===== src/rtl/uart_pkg.sv =====
// Shared definitions for the parametrised UART receiver:
// parity mode constants, receiver FSM state encoding and a frame-length helper.
package uart_pkg;

  localparam int unsigned PARITY_NONE = 0;
  localparam int unsigned PARITY_ODD  = 1;
  localparam int unsigned PARITY_EVEN = 2;

  typedef enum logic [2:0] {
    ST_IDLE,
    ST_START,
    ST_DATA,
    ST_PARITY,
    ST_STOP,
    ST_BREAK
  } rx_state_t;

  // Total bit cells in one frame: start + data + optional parity + stop.
  function automatic int unsigned frame_bits(input int unsigned data_bits,
                                             input int unsigned parity,
                                             input int unsigned stop_bits);
    return 1 + data_bits + ((parity != PARITY_NONE) ? 1 : 0) + stop_bits;
  endfunction

endpackage


===== src/rtl/uart_rx_param_sampler.sv =====
// uart_bit_sampler: input conditioning for the UART receiver.
//   clk, rst    : clock, synchronous active-high reset
//   ena         : receiver enable (gates edge detection)
//   serial_in   : asynchronous line, idle high
//   cnt, half   : bit-cell counter and its mid-point from the receiver
//   line        : synchronised line level
//   sample_bit  : 3-sample majority, valid at cnt == half+1
//   fall_edge   : synchronised 1->0 transition while enabled
module uart_bit_sampler
  import uart_pkg::*;
#(
  parameter int unsigned CNT_W = 4
) (
  input  logic             clk,
  input  logic             rst,
  input  logic             ena,
  input  logic             serial_in,
  input  logic [CNT_W-1:0] cnt,
  input  logic [CNT_W-1:0] half,
  output logic             line,
  output logic             sample_bit,
  output logic             fall_edge
);

  logic sync1, sync2, prev;
  logic smp_a, smp_b;

  always_ff @(posedge clk) begin
    if (rst) begin
      sync1 <= 1'b1;
      sync2 <= 1'b1;
      prev  <= 1'b1;
      smp_a <= 1'b1;
      smp_b <= 1'b1;
    end else begin
      sync1 <= serial_in;
      sync2 <= sync1;
      prev  <= sync2;
      if (cnt == half - CNT_W'(1)) smp_a <= sync2;
      if (cnt == half)             smp_b <= sync2;
    end
  end

  assign line      = sync2;
  assign fall_edge = ena && prev && !sync2;
  // Third vote is the live sample, so the result is ready at cnt == half+1.
  assign sample_bit = (smp_a & smp_b) | (smp_a & sync2) | (smp_b & sync2);

endmodule


===== src/rtl/uart_rx_param.sv =====
// uart_rx_param: parametrised UART receiver with majority sampling,
// start-glitch rejection, parity/framing/overrun reporting and a
// valid/ready output handshake.
//   clk, rst   : clock, synchronous active-high reset
//   ena        : receiver enable; low aborts any word in flight
//   serial_in  : asynchronous UART line, idle high
//   rx_data    : received word (LSB first on the line)
//   rx_valid   : rx_data / frame_err / parity_err valid
//   rx_ready   : consumer accepts when rx_valid && rx_ready
//   frame_err  : stop bit sampled 0
//   parity_err : parity mismatch
//   overrun    : sticky, a completed word was dropped
//   busy       : FSM not idle
module uart_rx_param
  import uart_pkg::*;
#(
  parameter int unsigned CLKS_PER_BIT = 10417,
  parameter int unsigned DATA_BITS    = 8,
  parameter int unsigned PARITY       = 0,
  parameter int unsigned STOP_BITS    = 1
) (
  input  logic                 clk,
  input  logic                 rst,
  input  logic                 ena,
  input  logic                 serial_in,
  output logic [DATA_BITS-1:0] rx_data,
  output logic                 rx_valid,
  input  logic                 rx_ready,
  output logic                 frame_err,
  output logic                 parity_err,
  output logic                 overrun,
  output logic                 busy
);

  localparam int unsigned      CNT_W      = $clog2(CLKS_PER_BIT);
  localparam int unsigned      HALF       = CLKS_PER_BIT / 2;
  localparam logic [CNT_W-1:0] CNT_LAST   = CNT_W'(CLKS_PER_BIT - 1);
  localparam logic [CNT_W-1:0] CNT_HALF   = CNT_W'(HALF);
  localparam logic [CNT_W-1:0] CNT_DECIDE = CNT_W'(HALF + 1);
  localparam logic [3:0]       IDX_LAST_DATA = 4'(DATA_BITS - 1);
  localparam logic [3:0]       IDX_LAST_STOP = 4'(STOP_BITS - 1);

  rx_state_t state, state_n;

  logic [CNT_W-1:0]     cnt;
  logic [3:0]           idx;
  logic [DATA_BITS-1:0] shift;
  logic                 par_acc, par_err_acc, frame_acc;
  logic                 line, sample_bit, fall_edge;
  logic                 decide, complete, handshake, word_fe;

  uart_bit_sampler #(
    .CNT_W (CNT_W)
  ) u_sampler (
    .clk        (clk),
    .rst        (rst),
    .ena        (ena),
    .serial_in  (serial_in),
    .cnt        (cnt),
    .half       (CNT_HALF),
    .line       (line),
    .sample_bit (sample_bit),
    .fall_edge  (fall_edge)
  );

  assign decide    = (cnt == CNT_DECIDE);
  assign word_fe   = frame_acc | ~sample_bit;
  assign handshake = rx_valid && rx_ready;
  assign busy      = (state != ST_IDLE);

  always_ff @(posedge clk) begin
    if (rst) state <= ST_IDLE;
    else     state <= state_n;
  end

  always_comb begin
    state_n  = state;
    complete = 1'b0;
    case (state)
      ST_IDLE:   if (fall_edge) state_n = ST_START;
      ST_START:  if (decide) state_n = sample_bit ? ST_IDLE : ST_DATA;
      ST_DATA:   if (decide && idx == IDX_LAST_DATA)
                   state_n = (PARITY != PARITY_NONE) ? ST_PARITY : ST_STOP;
      ST_PARITY: if (decide) state_n = ST_STOP;
      ST_STOP:   if (decide && idx == IDX_LAST_STOP) begin
                   complete = ena;
                   state_n  = word_fe ? ST_BREAK : ST_IDLE;
                 end
      ST_BREAK:  if (line) state_n = ST_IDLE;
      default:   state_n = ST_IDLE;
    endcase
    if (!ena) state_n = ST_IDLE;
  end

  always_ff @(posedge clk) begin
    if (rst) begin
      cnt         <= '0;
      idx         <= '0;
      shift       <= '0;
      par_acc     <= 1'b0;
      par_err_acc <= 1'b0;
      frame_acc   <= 1'b0;
    end else begin
      // The edge-detection cycle counts as cnt=0, so START begins at 1.
      if (state == ST_IDLE || state == ST_BREAK) cnt <= CNT_W'(1);
      else if (cnt == CNT_LAST)                  cnt <= '0;
      else                                       cnt <= cnt + 1'b1;

      if (decide) begin
        case (state)
          ST_START: begin
            idx         <= '0;
            par_acc     <= 1'b0;
            par_err_acc <= 1'b0;
            frame_acc   <= 1'b0;
          end
          ST_DATA: begin
            shift   <= {sample_bit, shift[DATA_BITS-1:1]};
            par_acc <= par_acc ^ sample_bit;
            idx     <= (idx == IDX_LAST_DATA) ? '0 : idx + 1'b1;
          end
          ST_PARITY:
            par_err_acc <= (PARITY == PARITY_ODD) ? ~(par_acc ^ sample_bit)
                                                  :  (par_acc ^ sample_bit);
          ST_STOP: begin
            idx <= idx + 1'b1;
            if (!sample_bit) frame_acc <= 1'b1;
          end
          default: ;
        endcase
      end
    end
  end

  always_ff @(posedge clk) begin
    if (rst) begin
      rx_data    <= '0;
      rx_valid   <= 1'b0;
      frame_err  <= 1'b0;
      parity_err <= 1'b0;
      overrun    <= 1'b0;
    end else begin
      // A slot is free if empty or being emptied by a handshake this cycle.
      if (complete && (!rx_valid || rx_ready)) begin
        rx_data    <= shift;
        frame_err  <= word_fe;
        parity_err <= (PARITY != PARITY_NONE) && par_err_acc;
        rx_valid   <= 1'b1;
      end else if (handshake) begin
        rx_valid <= 1'b0;
      end

      if (complete && rx_valid && !rx_ready) overrun <= 1'b1;
      else if (handshake)                    overrun <= 1'b0;
    end
  end

endmodule


===== config.mk =====
export PLATFORM = asap7
export DESIGN_NAME = uart_rx_param
export DESIGN_NICKNAME = d
export VERILOG_FILES = /design/src/rtl/uart_pkg.sv /design/src/rtl/uart_rx_param_sampler.sv /design/src/rtl/uart_rx_param.sv
export SDC_FILE = /design/constraint.sdc
export NUM_CORES = 1
export LEC_CHECK = 0
export BUFFER_PORTS_ARGS = -buffer_cell BUFx4_ASAP7_75t_R
export CAP_MARGIN = 20
export CORE_AREA = 1 1 8.8 9
export CORNER = BC
export DETAILED_ROUTE_END_ITERATION = 8
export DIE_AREA = 0 0 9.8 10
export HOLD_SLACK_MARGIN = 2.0
export PLACE_DENSITY = 0.79
export SLEW_MARGIN = 15
export SYNTH_ARGS = -nofsm -noshare
export SYNTH_HDL_FRONTEND = slang
export SYNTH_SLANG_ARGS = --single-unit
export TNS_END_PERCENT = 1

===== constraint.sdc =====
# times in ps, capacitances in fF
create_clock -name clk -period 275 [get_ports clk]
set_clock_uncertainty 5 [all_clocks]
set_input_delay 55 -clock clk [delete_from_list [all_inputs] [get_ports clk]]
set_output_delay 55 -clock clk [all_outputs]
set_load 1 [all_outputs]

Word-level counts from Yosys, hierarchy flattened --
Cells that the tools add are included.
Word-level totals: register bits after elaboration 46, input port bits 5, output and inout bits 13, logic and storage cells 88
Operators by class: add/sub/neg operators 2, equality and inequality tests 17, muxes and demuxes 20, bitwise logic cells 8, reduce and logical (&&, ||, !) cells 26
Operator list (number):
- $eq 14x13->1 const B | 3
- $mux 3 | 7
- $pmux 3 s6 | 1
- $add 14x1->14 const B | 1
- $eq 14x14->1 const B | 1
- $ne 2x2->1 const B | 6
- $pmux 4 s3 | 1
- $logic_and 1x1->1 | 8
- $mux 1 | 8
- $eq 3x2->1 const B | 2
- $eq 3x3->1 const B | 2
- $reduce_and 6->1 | 1
- $reduce_bool 2->1 | 3
- $reduce_bool 3->1 | 2
- $add 4x1->4 const B | 1
- $eq 4x3->1 const B | 1
- $logic_not 4->1 | 1
- $mux 4 | 1
- $reduce_and 2->1 | 2
- $and 1x1->1 | 3
- $eq 3x1->1 const B | 1
- $logic_not 1->1 | 3
- $logic_not 3->1 | 1
- $or 1x1->1 | 3
- other kinds (8) | 10

Depth between registers and ports, before layout --
Gate-level depths: netlist of the first run.
depth after elaboration 8, depth in mapped cells 8, gate-level depth less buffers 5

Cells and area by module --
A second synthesis of the first run with hierarchy kept.
Unflattened totals: cell total of the unflattened synthesis 324, area total of the unflattened synthesis 39.862 um^2
Modules (own cells, without submodules):
- uart_rx_param | times used 1, cells an instance 237, area an instance 29.277 um^2, seq. area each 11.956 um^2
- uart_bit_sampler | times used 1, cells an instance 87, area an instance 10.585 um^2, seq. area each 1.458 um^2

Least setup slack after synthesis of the first run --
No wires, ideal clock.
kind register -> register, start register cnt[5], end register rx_data[3], setup time 15.2 ps, arrival 199.4 ps, required time 254.8 ps, path slack 55.5 ps, cell stages (with the launch flop) 8, buffers on the path 2, clock period less this slack 219.5 ps, path through DFFHQNx1 > INVx1 > OR5x1 > OR4x1 > BUFx3 > BUFx3 > NAND2x1 > OA211x2
On the way: longest elaborated chain between the ends 5
Ends and longest elaborated chain:
- from (decl) | RTL line uart_rx_param.sv:45 | logic [CNT_W-1:0] cnt;
- from (signal assigned) | RTL line uart_rx_param.sv:107 | else cnt <= cnt + 1'b1;
- $eq 14x13->1 | RTL line uart_rx_param.sv:66 | assign decide = (cnt == CNT_DECIDE);
- $logic_and 1x1->1 | RTL line uart_rx_param.sv:85 | ST_STOP: if (decide && idx == IDX_LAST_STOP) begin
- $mux 1 | RTL line uart_rx_param.sv:85
- $mux 1 | RTL line uart_rx_param.sv:79 | case (state)
- $logic_and 1x1->1 | RTL line uart_rx_param.sv:144 | if (complete && (!rx_valid || rx_ready)) begin
- to (signal assigned) | RTL line uart_rx_param.sv:145 | rx_data <= shift;
- to (decl) | RTL line uart_rx_param.sv:26 | output logic [DATA_BITS-1:0] rx_data,
No other way between the ends. A chain may end at the register's enable or synchronous reset.

Final worst setup path of the first run --
start register state[0], end output busy
On the way: longest elaborated chain between the ends 1
Ends and longest elaborated chain:
- from (decl) | RTL line uart_rx_param.sv:43 | rx_state_t state, state_n;
- from (signal assigned) | RTL line uart_rx_param.sv:73 | else state <= state_n;
- $reduce_bool 3->1 | RTL line uart_rx_param.sv:69 | assign busy = (state != ST_IDLE);
- to (decl) | RTL line uart_rx_param.sv:32 | output logic busy
No other way between the ends.

==> impl_metrics.py, run 1 <==
metrics = {
    "global_routing": {
        "grt_pass1_wl_um": 877,
        "grt_max_degree": 25,
        "grt_pass1_vias": 2063,
        "grt_usage": 0.0677,
        "grt-ovfl-total": 0,
    },
    "drt": {
        "finalWirelength_um": 518,
        "wl_per_cell_um": 1.52,
        "drtIter0Drc": 58,
        "via_per_inst": 6.73,
        "drc_errors": 0,
        "dr_total_vias": 2288,
        "firstDrtPassIters": 4,
        "ant_nets": 0,
    },
    "synthesis": {
        "synth_cell_types": 43,
        "synth_cells": 272,
        "ys_async_sr_fraction": 0,
        "seq_area_frac_synth": 0.381,
        "syn_nets": 277,
        "ys_warn_count": 1,
        "ys_ff_latch": 46,
        "syn_area_um2": 35.2,
        "postSynthAreaPerCell_um2": 0.129,
        "yosys_most_used_dff": "DFFHQNx1",
    },
    "layout": {
        "synthToLayoutAreaGrowth_pct": 7.91,
        "layout.cells.non_filler": 340,
        "diodes": 0,
        "final_core_utilization": 0.628,
        "drive_gt1_frac": 0.326,
        "final-seq-area_um2": 13.4,
        "nets": 286,
        "multi_input_area_um2": 18.5,
        "n_fill_cell": 325,
    },
    "clocking": {
        "clock_path_buffers": 2,
        "cts_tree": "built",
        "clkLatencyLatePin_ps": 42,
        "cts_setup_buffers": 0,
        "postCtsHoldBufs": 0,
        "clock_sinks": 46,
        "cts_resized": 0,
        "path_clk_slew_ps": 33,
        "htree_levels": 2,
        "cts_made_buffers": 5,
        "cts-root-buf": "BUFx2",
    },
    "place": {
        "placed_cells": 332,
        "gp_congestion": 0.536,
        "dp_hpwl_um": 376,
        "portBuffers": 16,
    },
    "timing": {
        "period_minus_slack_ps": 231,
        "worst_pin_slew_ps": 89.0,
        "min_period_over_period": 0.840,
        "rsz0062_at_grt": "false",
        "relSlewSlack": 0.722,
        "fin_setup_tns_ps": 0,
        "fmax_mhz": 4330,
        "finalHoldViolCount": 0,
        "setup_viol": 0,
        "slew_viol_final": 0,
    },
    "floorplan": {
        "core_um2": 60.5,
        "die_h_um": 10,
        "fp.dieArea_um2": 98.0,
        "io_pins": 18,
        "die_x_um": 9.80,
        "rows": 29,
        "initial_core_util": 0.582,
    },
    "critical_path": {
        "cp.required_ps": 215,
        "r2r_end": "overrun$_SDFFE_PP0P_",
        "critPathLaunchType": "register",
        "crit_fanout": 8,
        "reg2regPathDepth": 5,
        "r2r_setup_slack_ps": 48,
        "end_kind": "output pin",
        "cp.arrival_ps": 171,
        "reg2reg_from": "cnt[5]$_SDFF_PP0_",
        "path_class": "reg -> out",
    },
    "power_and_ir_drop": {
        "p_per_area_nw_per_um2": 10900,
        "ir_drop_uv": 2550,
        "leakage_nw": 24.5,
    },
    "hold_path": {
        "hold_depth": 2,
        "hp-start": "rx_ready",
        "hp-class": "in -> reg",
        "hold_end": "overrun$_SDFFE_PP0P_",
    },
    "run_status": {
        "outcome": "finished, final reports clean",
    },
    "run": {
        "drv_cap": 0,
    },
}
[how the worst max path moves through the flow]
stage | startpoint | endpoint | slack (ps) | cells past startpoint
5_1_grt | state[0]$_SDFFE_PP0P_ | busy | 39 | 3
2_1_floorplan | cnt[5]$_SDFF_PP0_ | rx_data[3]$_SDFFE_PP0P_ | 55 | 7
3_5_place_dp | cnt[0]$_SDFF_PP0_ | cnt[13]$_SDFF_PP0_ | 50 | 5
3_3_place_gp | cnt[0]$_SDFF_PP0_ | cnt[13]$_SDFF_PP0_ | 52 | 5
4_1_cts | state[0]$_SDFFE_PP0P_ | busy | 44 | 3
6_report | state[0]$_SDFFE_PP0P_ | busy | 44 | 3
[state kept, by name, indices dropped and copies added, names as in the netlist]
signal           cells
idx                  4
rx_data              8
frame_err            1
u_sampler.line       1
u_sampler.smp_b      1
u_sampler.sync1      1
frame_acc            1
cnt                 14
shift                8
overrun              1
rx_valid             1
u_sampler.smp_a      1
u_sampler.prev       1
state                3
[stage by stage]
stage                     hold WS (ps)  setup slack (ps)  cell area, um^2  power [mW]
after CTS                         21.1              43.8             38.0       0.415
final                             21.7              44.1             38.0       0.413
after global placement            25.7              52.3             37.2       0.279
after detailed placement          26.2              49.9             37.2       0.279
after floorplan                   25.4              55.5             35.2       0.276
after global routing              19.7              39.2             38.0       0.421
[where the power goes]
| group | internal (mW) | switching (mW) | leakage (nW) |
|---|---|---|---|
| clock | 0.0556 | 0.0884 | 0.593 |
| combinational | 0.00665 | 0.00879 | 16.6 |
| sequential | 0.251 | 0.00186 | 7.40 |
| total | 0.314 | 0.0990 | 24.5 |
[routing by layer]
layer | up-vias | part of all wire | global-route usage | routed length (um)
M7 | - | 0 | 0 | 0
M6 | 0 | 0 | 0 | 0
M5 | 0 | 0.025 | 0.0206 | 13
M4 | 20 | 0.054 | 0.0210 | 28
M3 | 84 | 0.52 | 0.141 | 268
M2 | 1238 | 0.40 | 0.145 | 207
M1 | 946 | - | - | -
[critical path, cell delays in order (launching register included)]
cell and delay, ps:
DFFHQNx1 62, AND2x2 31, NAND2x1 12, BUFx4 23
[final cells by class]
class / instances / share of cell area
repair buffers: 18 / 0.0476
clock buffers: 6 / 0.0157
inverters: 40 / 0.0461
multi-input cells: 169 / 0.487
well taps: 58 / 0.0445
clock inverters: 2 / 0.00499
tie cells: 1 / 0.00115
flip-flops and latches: 46 / 0.353
[synthesized netlist by cell type (5+ instances only)]
master     n  area share
DFFHQNx1  46        0.38
INVx1     40       0.050
NAND2x1   40       0.099
OA211x2   21       0.070
AND3x1    10       0.025
OR4x1      8       0.023
AND2x2     7       0.017
BUFx2      7       0.014
OR5x1      7       0.023
AND3x2     6       0.017
AO21x1     6       0.015
OA21x2     6       0.017
OR2x2      6       0.015
AOI21x1    5       0.017
OR3x1      5       0.012
[logic make-up (layout without fill, tap and decap cells)]
logic type,Yosys count,after routing,synth area share
AOI/OAI and AO/OA,50,50,0.169
and+or+nand+nor,113,113,0.329
DFF,46,46,0.381
xor gates and xnor gates,5,5,0.0232
buffers and inverters,56,66,0.0924
other,1,1,0.00124
adders and majority gates,1,1,0.00373
[cells in the final DEF (no fill, tap or decap), types with 6 or more instances in the layout]
cell | Yosys | final
AND3x2 | 6 | 6
AND3x1 | 10 | 10
OR2x2 | 6 | 6
AO21x1 | 6 | 6
NAND2x1 | 40 | 40
OR4x1 | 8 | 8
OR5x1 | 7 | 7
AND2x2 | 7 | 7
INVx1 | 40 | 40
OA211x2 | 21 | 21
BUFx4 | 0 | 16
OA21x2 | 6 | 6
DFFHQNx1 | 46 | 46
(Power assumes the default switching activity.)
==> run 2: changes to the inputs <==
- clock period: 275 -> 240 ps (I/O delays scaled with it)
==> impl_metrics.py, run 2 (synthesized netlist as in run 1, its figures left out) <==
metrics = {
    "drt": {
        "via_per_inst": 6.74,
        "drtIter0Drc": 55,
        "finalWirelength_um": 540,
        "drc_errors": 0,
        "ant_nets": 0,
        "wl_per_cell_um": 1.56,
        "dr_total_vias": 2340,
        "firstDrtPassIters": 3,
    },
    "floorplan": {
        "io_pins": 18,
        "initial_core_util": 0.582,
        "rows": 29,
        "core_um2": 60.5,
        "fp.dieArea_um2": 98.0,
        "die_h_um": 10,
        "die_x_um": 9.80,
    },
    "clocking": {
        "cts_setup_buffers": 0,
        "htree_levels": 2,
        "cts_tree": "built",
        "postCtsHoldBufs": 0,
        "cts_resized": 0,
        "clkLatencyLatePin_ps": 43,
        "cts_made_buffers": 5,
        "clock_path_buffers": 2,
        "cts-root-buf": "BUFx2",
        "clock_sinks": 46,
        "path_clk_slew_ps": 34,
    },
    "critical_path": {
        "critPathLaunchType": "register",
        "crit_fanout": 10,
        "max_stage_delay_ps": 65,
        "cp.required_ps": 187,
        "cp_slowest_cell": "DFFHQNx1",
        "path_class": "reg -> out",
        "cp.arrival_ps": 170,
        "r2r_setup_slack_ps": 26,
        "reg2reg_from": "cnt[7]$_SDFF_PP0_",
        "r2r_end": "overrun$_SDFFE_PP0P_",
        "end_kind": "output pin",
        "crit_start": "state[2]$_SDFFE_PP0P_",
        "path_cells": "BUFx3 > NAND2x1 > BUFx4",
        "reg2regPathDepth": 5,
    },
    "global_routing": {
        "grt_usage": 0.0705,
        "grt_pass1_vias": 2133,
        "grt_pass1_wl_um": 919,
        "grt-ovfl-total": 0,
        "grt_max_degree": 25,
    },
    "hold_path": {
        "hold_depth": 2,
        "hold_end": "overrun$_SDFFE_PP0P_",
        "hp-class": "in -> reg",
        "hp-start": "rx_ready",
    },
    "place": {
        "gp_congestion": 0.550,
        "preCtsSetupSlack_ps": 28.0,
        "placed_area_um2": 37.8,
        "dp_hpwl_um": 384,
        "portBuffers": 16,
    },
    "timing": {
        "relSlewSlack": 0.805,
        "setup_viol": 0,
        "period_minus_slack_ps": 223,
        "finalHoldViolCount": 0,
        "worst_pin_slew_ps": 62.3,
        "slew_viol_final": 0,
        "fmax_mhz": 4480,
        "layout_setup_ws_ps": 16.6,
        "min_period_over_period": 0.931,
        "rsz0062_at_grt": "false",
        "fin_setup_tns_ps": 0,
    },
    "power_and_ir_drop": {
        "power.switching_uw": 117,
        "ir_drop_uv": 5100,
        "share_comb_of_total_power": 0.036,
        "total_power_uw": 530,
        "power_frac_seq": 0.546,
        "internal_power_uw": 413,
        "p_clk_frac": 0.418,
        "p_per_area_nw_per_um2": 13600,
        "swShare": 0.221,
        "leakage_nw": 25.9,
    },
    "layout": {
        "final_common_cell": "DFFHQNx1",
        "nets": 293,
        "n_fill_cell": 342,
        "final_area_um2": 38.9,
        "largestRegisters": "cnt: 14 flops, rx_data: 8 flops, shift: 8 flops",
        "drive_gt1_frac": 0.343,
        "synthToLayoutAreaGrowth_pct": 10.6,
        "final_cell_mix": "DFFHQNx1 (46), INVx1 (40), NAND2x1 (40)",
        "largest_reg_flops": 14,
        "regMostFlops": "cnt",
        "diodes": 0,
    },
    "run": {
        "drv_cap": 0,
    },
    "run_status": {
        "outcome": "finished, final reports clean",
    },
}
-- run 2: changes by cell type in the layout (fill, tap and decap cells not counted), sizes merged --
cell	previous run	this run
BUF	24	32
INV	42	41
-- run 2: area by class of cell --
cell class / instances / area, um^2 / share of cell area
Clock buffer: 7 / 1.04 / 0.0266
Clock inverter: 1 / 0.102 / 0.00262
Inverter: 40 / 1.75 / 0.0449
Multi-Input combinational cell: 169 / 18.5 / 0.475
Sequential cell: 46 / 13.4 / 0.344
Tap cell: 58 / 1.69 / 0.0434
Tie cell: 1 / 0.0437 / 0.00112
Timing Repair Buffer: 25 / 2.42 / 0.0621
-- run 2: stage by stage --
step	utilization	hold slack [ps]	cells
final	0.644	14.7	347
after floorplan	-	25.4	272
after detailed placement	0.625	25.9	339
after global placement	0.625	25.7	339
after global routing	0.644	12.7	347
after CTS	0.644	13.7	347
-- run 2: power by group through the flow --
stage	logic (mW)	registers (mW)	clock network [mW]
after floorplan	0.0160	0.300	0
after detailed placement	0.0193	0.301	0
after CTS	0.0193	0.290	0.224
after global placement	0.0192	0.301	0
after global routing	0.0200	0.290	0.230
final	0.0193	0.290	0.221
-- run 2: worst max-delay path by stage --
stage / slack, ps / to
2_1_floorplan: 20 / rx_data[3]$_SDFFE_PP0P_
6_report: 17 / busy
5_1_grt: 12 / busy
3_3_place_gp: 29 / cnt[13]$_SDFF_PP0_
3_5_place_dp: 28 / cnt[13]$_SDFF_PP0_
4_1_cts: 17 / busy
-- run 2: worst max-delay path: cells and delay by family, from the launching register on --
kind	cells	cell delay, ps
DFF	1	65
and+or+nand+nor	1	14
buffers and inverters	2	48
-- run 2: layer usage --
layer  wire, um  track usage  vias up
M1            -            -      959
M2          220        0.157     1264
M3          269        0.142       96
M4           33       0.0164       21
M5           17       0.0276        0
M6            0            0        0
M7            0            0        -
==> run 3: changes to the inputs <==
- REMOVE_ABC_BUFFERS: unset -> 1
==> impl_metrics.py, run 3 (synthesized netlist as in run 1, its figures left out) <==
metrics = {
    "floorplan": {
        "fp.dieArea_um2": 98.0,
        "rows": 29,
        "core_um2": 60.5,
        "die_x_um": 9.80,
        "io_pins": 18,
        "die_h_um": 10,
        "initial_core_util": 0.582,
    },
    "timing": {
        "period_minus_slack_ps": 216,
        "rsz0062_at_grt": "false",
        "setup_viol": 0,
        "fmax_mhz": 4620,
        "worst_pin_slew_ps": 56.8,
        "relSlewSlack": 0.822,
        "min_period_over_period": 0.902,
        "holdWs_ps": 17.0,
        "finalHoldViolCount": 0,
        "slew_viol_final": 0,
        "fin_setup_tns_ps": 0,
    },
    "layout": {
        "multi_input_area_um2": 18.5,
        "regMostFlops": "cnt",
        "final_core_utilization": 0.635,
        "nets": 292,
        "drive_gt1_frac": 0.340,
        "n_fill_cell": 349,
        "final_common_cell": "DFFHQNx1",
        "final-seq-area_um2": 13.4,
        "diodes": 0,
        "largestRegisters": "cnt: 14 flops, rx_data: 8 flops, shift: 8 flops",
        "final_cell_mix": "DFFHQNx1 (46), INVx1 (40), NAND2x1 (40)",
        "largest_reg_flops": 14,
        "synthToLayoutAreaGrowth_pct": 9.07,
    },
    "clocking": {
        "clkLatencyLatePin_ps": 41,
        "cts_resized": 0,
        "postCtsHoldBufs": 0,
        "cts_made_buffers": 5,
        "htree_levels": 2,
        "clock_path_buffers": 2,
        "cts-root-buf": "BUFx2",
        "path_clk_slew_ps": 31,
        "clock_sinks": 46,
        "cts_tree": "built",
        "cts_setup_buffers": 0,
    },
    "place": {
        "portBuffers": 16,
        "dp_hpwl_um": 395,
        "gp_congestion": 0.559,
    },
    "run_status": {
        "outcome": "finished, final reports clean",
    },
    "power_and_ir_drop": {
        "ir_drop_uv": 3030,
        "p_per_area_nw_per_um2": 11800,
        "leakage_nw": 25.3,
    },
    "critical_path": {
        "end_kind": "register",
        "path_class": "reg -> reg",
        "crit_fanout": 13,
        "cp.arrival_ps": 254,
        "critPathLaunchType": "register",
        "path_cells": "AND4x2 > AND5x1 > AND5x2 > NOR3x2 > AND2x4",
        "cp.required_ps": 278,
        "reg2reg_from": "cnt[0]$_SDFF_PP0_",
        "crit_start": "cnt[0]$_SDFF_PP0_",
        "cp_slowest_cell": "DFFHQNx1",
        "max_stage_delay_ps": 64,
    },
    "drt": {
        "drtIter0Drc": 54,
        "via_per_inst": 6.71,
        "ant_nets": 0,
        "wl_m2_um": 217,
        "wl_m3_um": 273,
        "top_layer_used": "M5",
        "dr_total_vias": 2321,
        "firstDrtPassIters": 3,
        "finalWirelength_um": 535,
        "drc_errors": 0,
        "wl_per_cell_um": 1.55,
        "wl_m4_um": 29,
    },
    "run": {
        "drv_cap": 0,
    },
    "global_routing": {
        "grt_usage": 0.0689,
        "grt-ovfl-total": 0,
        "grt_max_degree": 25,
        "grt_pass1_wl_um": 890,
        "grt_pass1_vias": 2166,
    },
    "hold_path": {
        "hp-start": "rx_ready",
        "hp-class": "in -> reg",
    },
}
==> run 3: changes by cell type in the layout (fill, tap and decap cells not counted) <==
cell | before | now
BUFx12 | 1 | 0
BUFx2 | 5 | 6
BUFx24 | 1 | 0
BUFx3 | 9 | 8
BUFx4f | 0 | 1
INVx5 | 1 | 0
INVx6 | 0 | 1
==> run 3: worst max-delay path: cells and delay by family (launching register included) <==
family / cells / cell delay, ps
flip-flops: 1 / 64
AND/OR/NAND/NOR: 5 / 149
==> run 3: final timing paths <==
path | end | slack [ps] | cells after the start
worst min register to register | u_sampler.line$_SDFF_PP1_ | 24 | 1
worst max register to register | cnt[5]$_SDFF_PP0_ | 24 | 5
worst min-delay path | overrun$_SDFFE_PP0P_ | 17 | 2
worst max-delay path | cnt[5]$_SDFF_PP0_ | 24 | 5
==> run 3: report_power, final <==
part	leakage [nW]	switching, mW	total [mW]	internal (mW)
combinational	17.5	0.0105	0.0183	0.00778
sequential	7.40	0.00182	0.290	0.288
clock	0.446	0.0978	0.146	0.0480
==> run 3: final cells by class <==
class / count / share of cell area
Tie cell: 1 / 0.00114
Sequential cell: 46 / 0.349
Timing Repair Buffer: 24 / 0.0608
Clock inverter: 1 / 0.00304
Tap cell: 58 / 0.0441
Clock buffer: 7 / 0.0144
Multi-Input combinational cell: 169 / 0.482
Inverter: 40 / 0.0456
==> run 3: routing by layer <==
layer | track usage | vias to the layer above
M7 | 0 | -
M6 | 0 | 0
M5 | 0.0201 | 0
M4 | 0.0185 | 20
M3 | 0.147 | 79
M2 | 0.147 | 1264
M1 | - | 958
==> run 3: per-stage QoR <==
step,setup WS [ps],cells,total power [mW],instance area [um^2]
finish,23.5,346,0.454,38.4
global route,17.6,346,0.464,38.4
CTS,23.4,346,0.456,38.4
detailed placement,22.2,338,0.320,37.7
global placement,24.0,338,0.319,37.7
floorplan,15.1,256,0.312,33.7
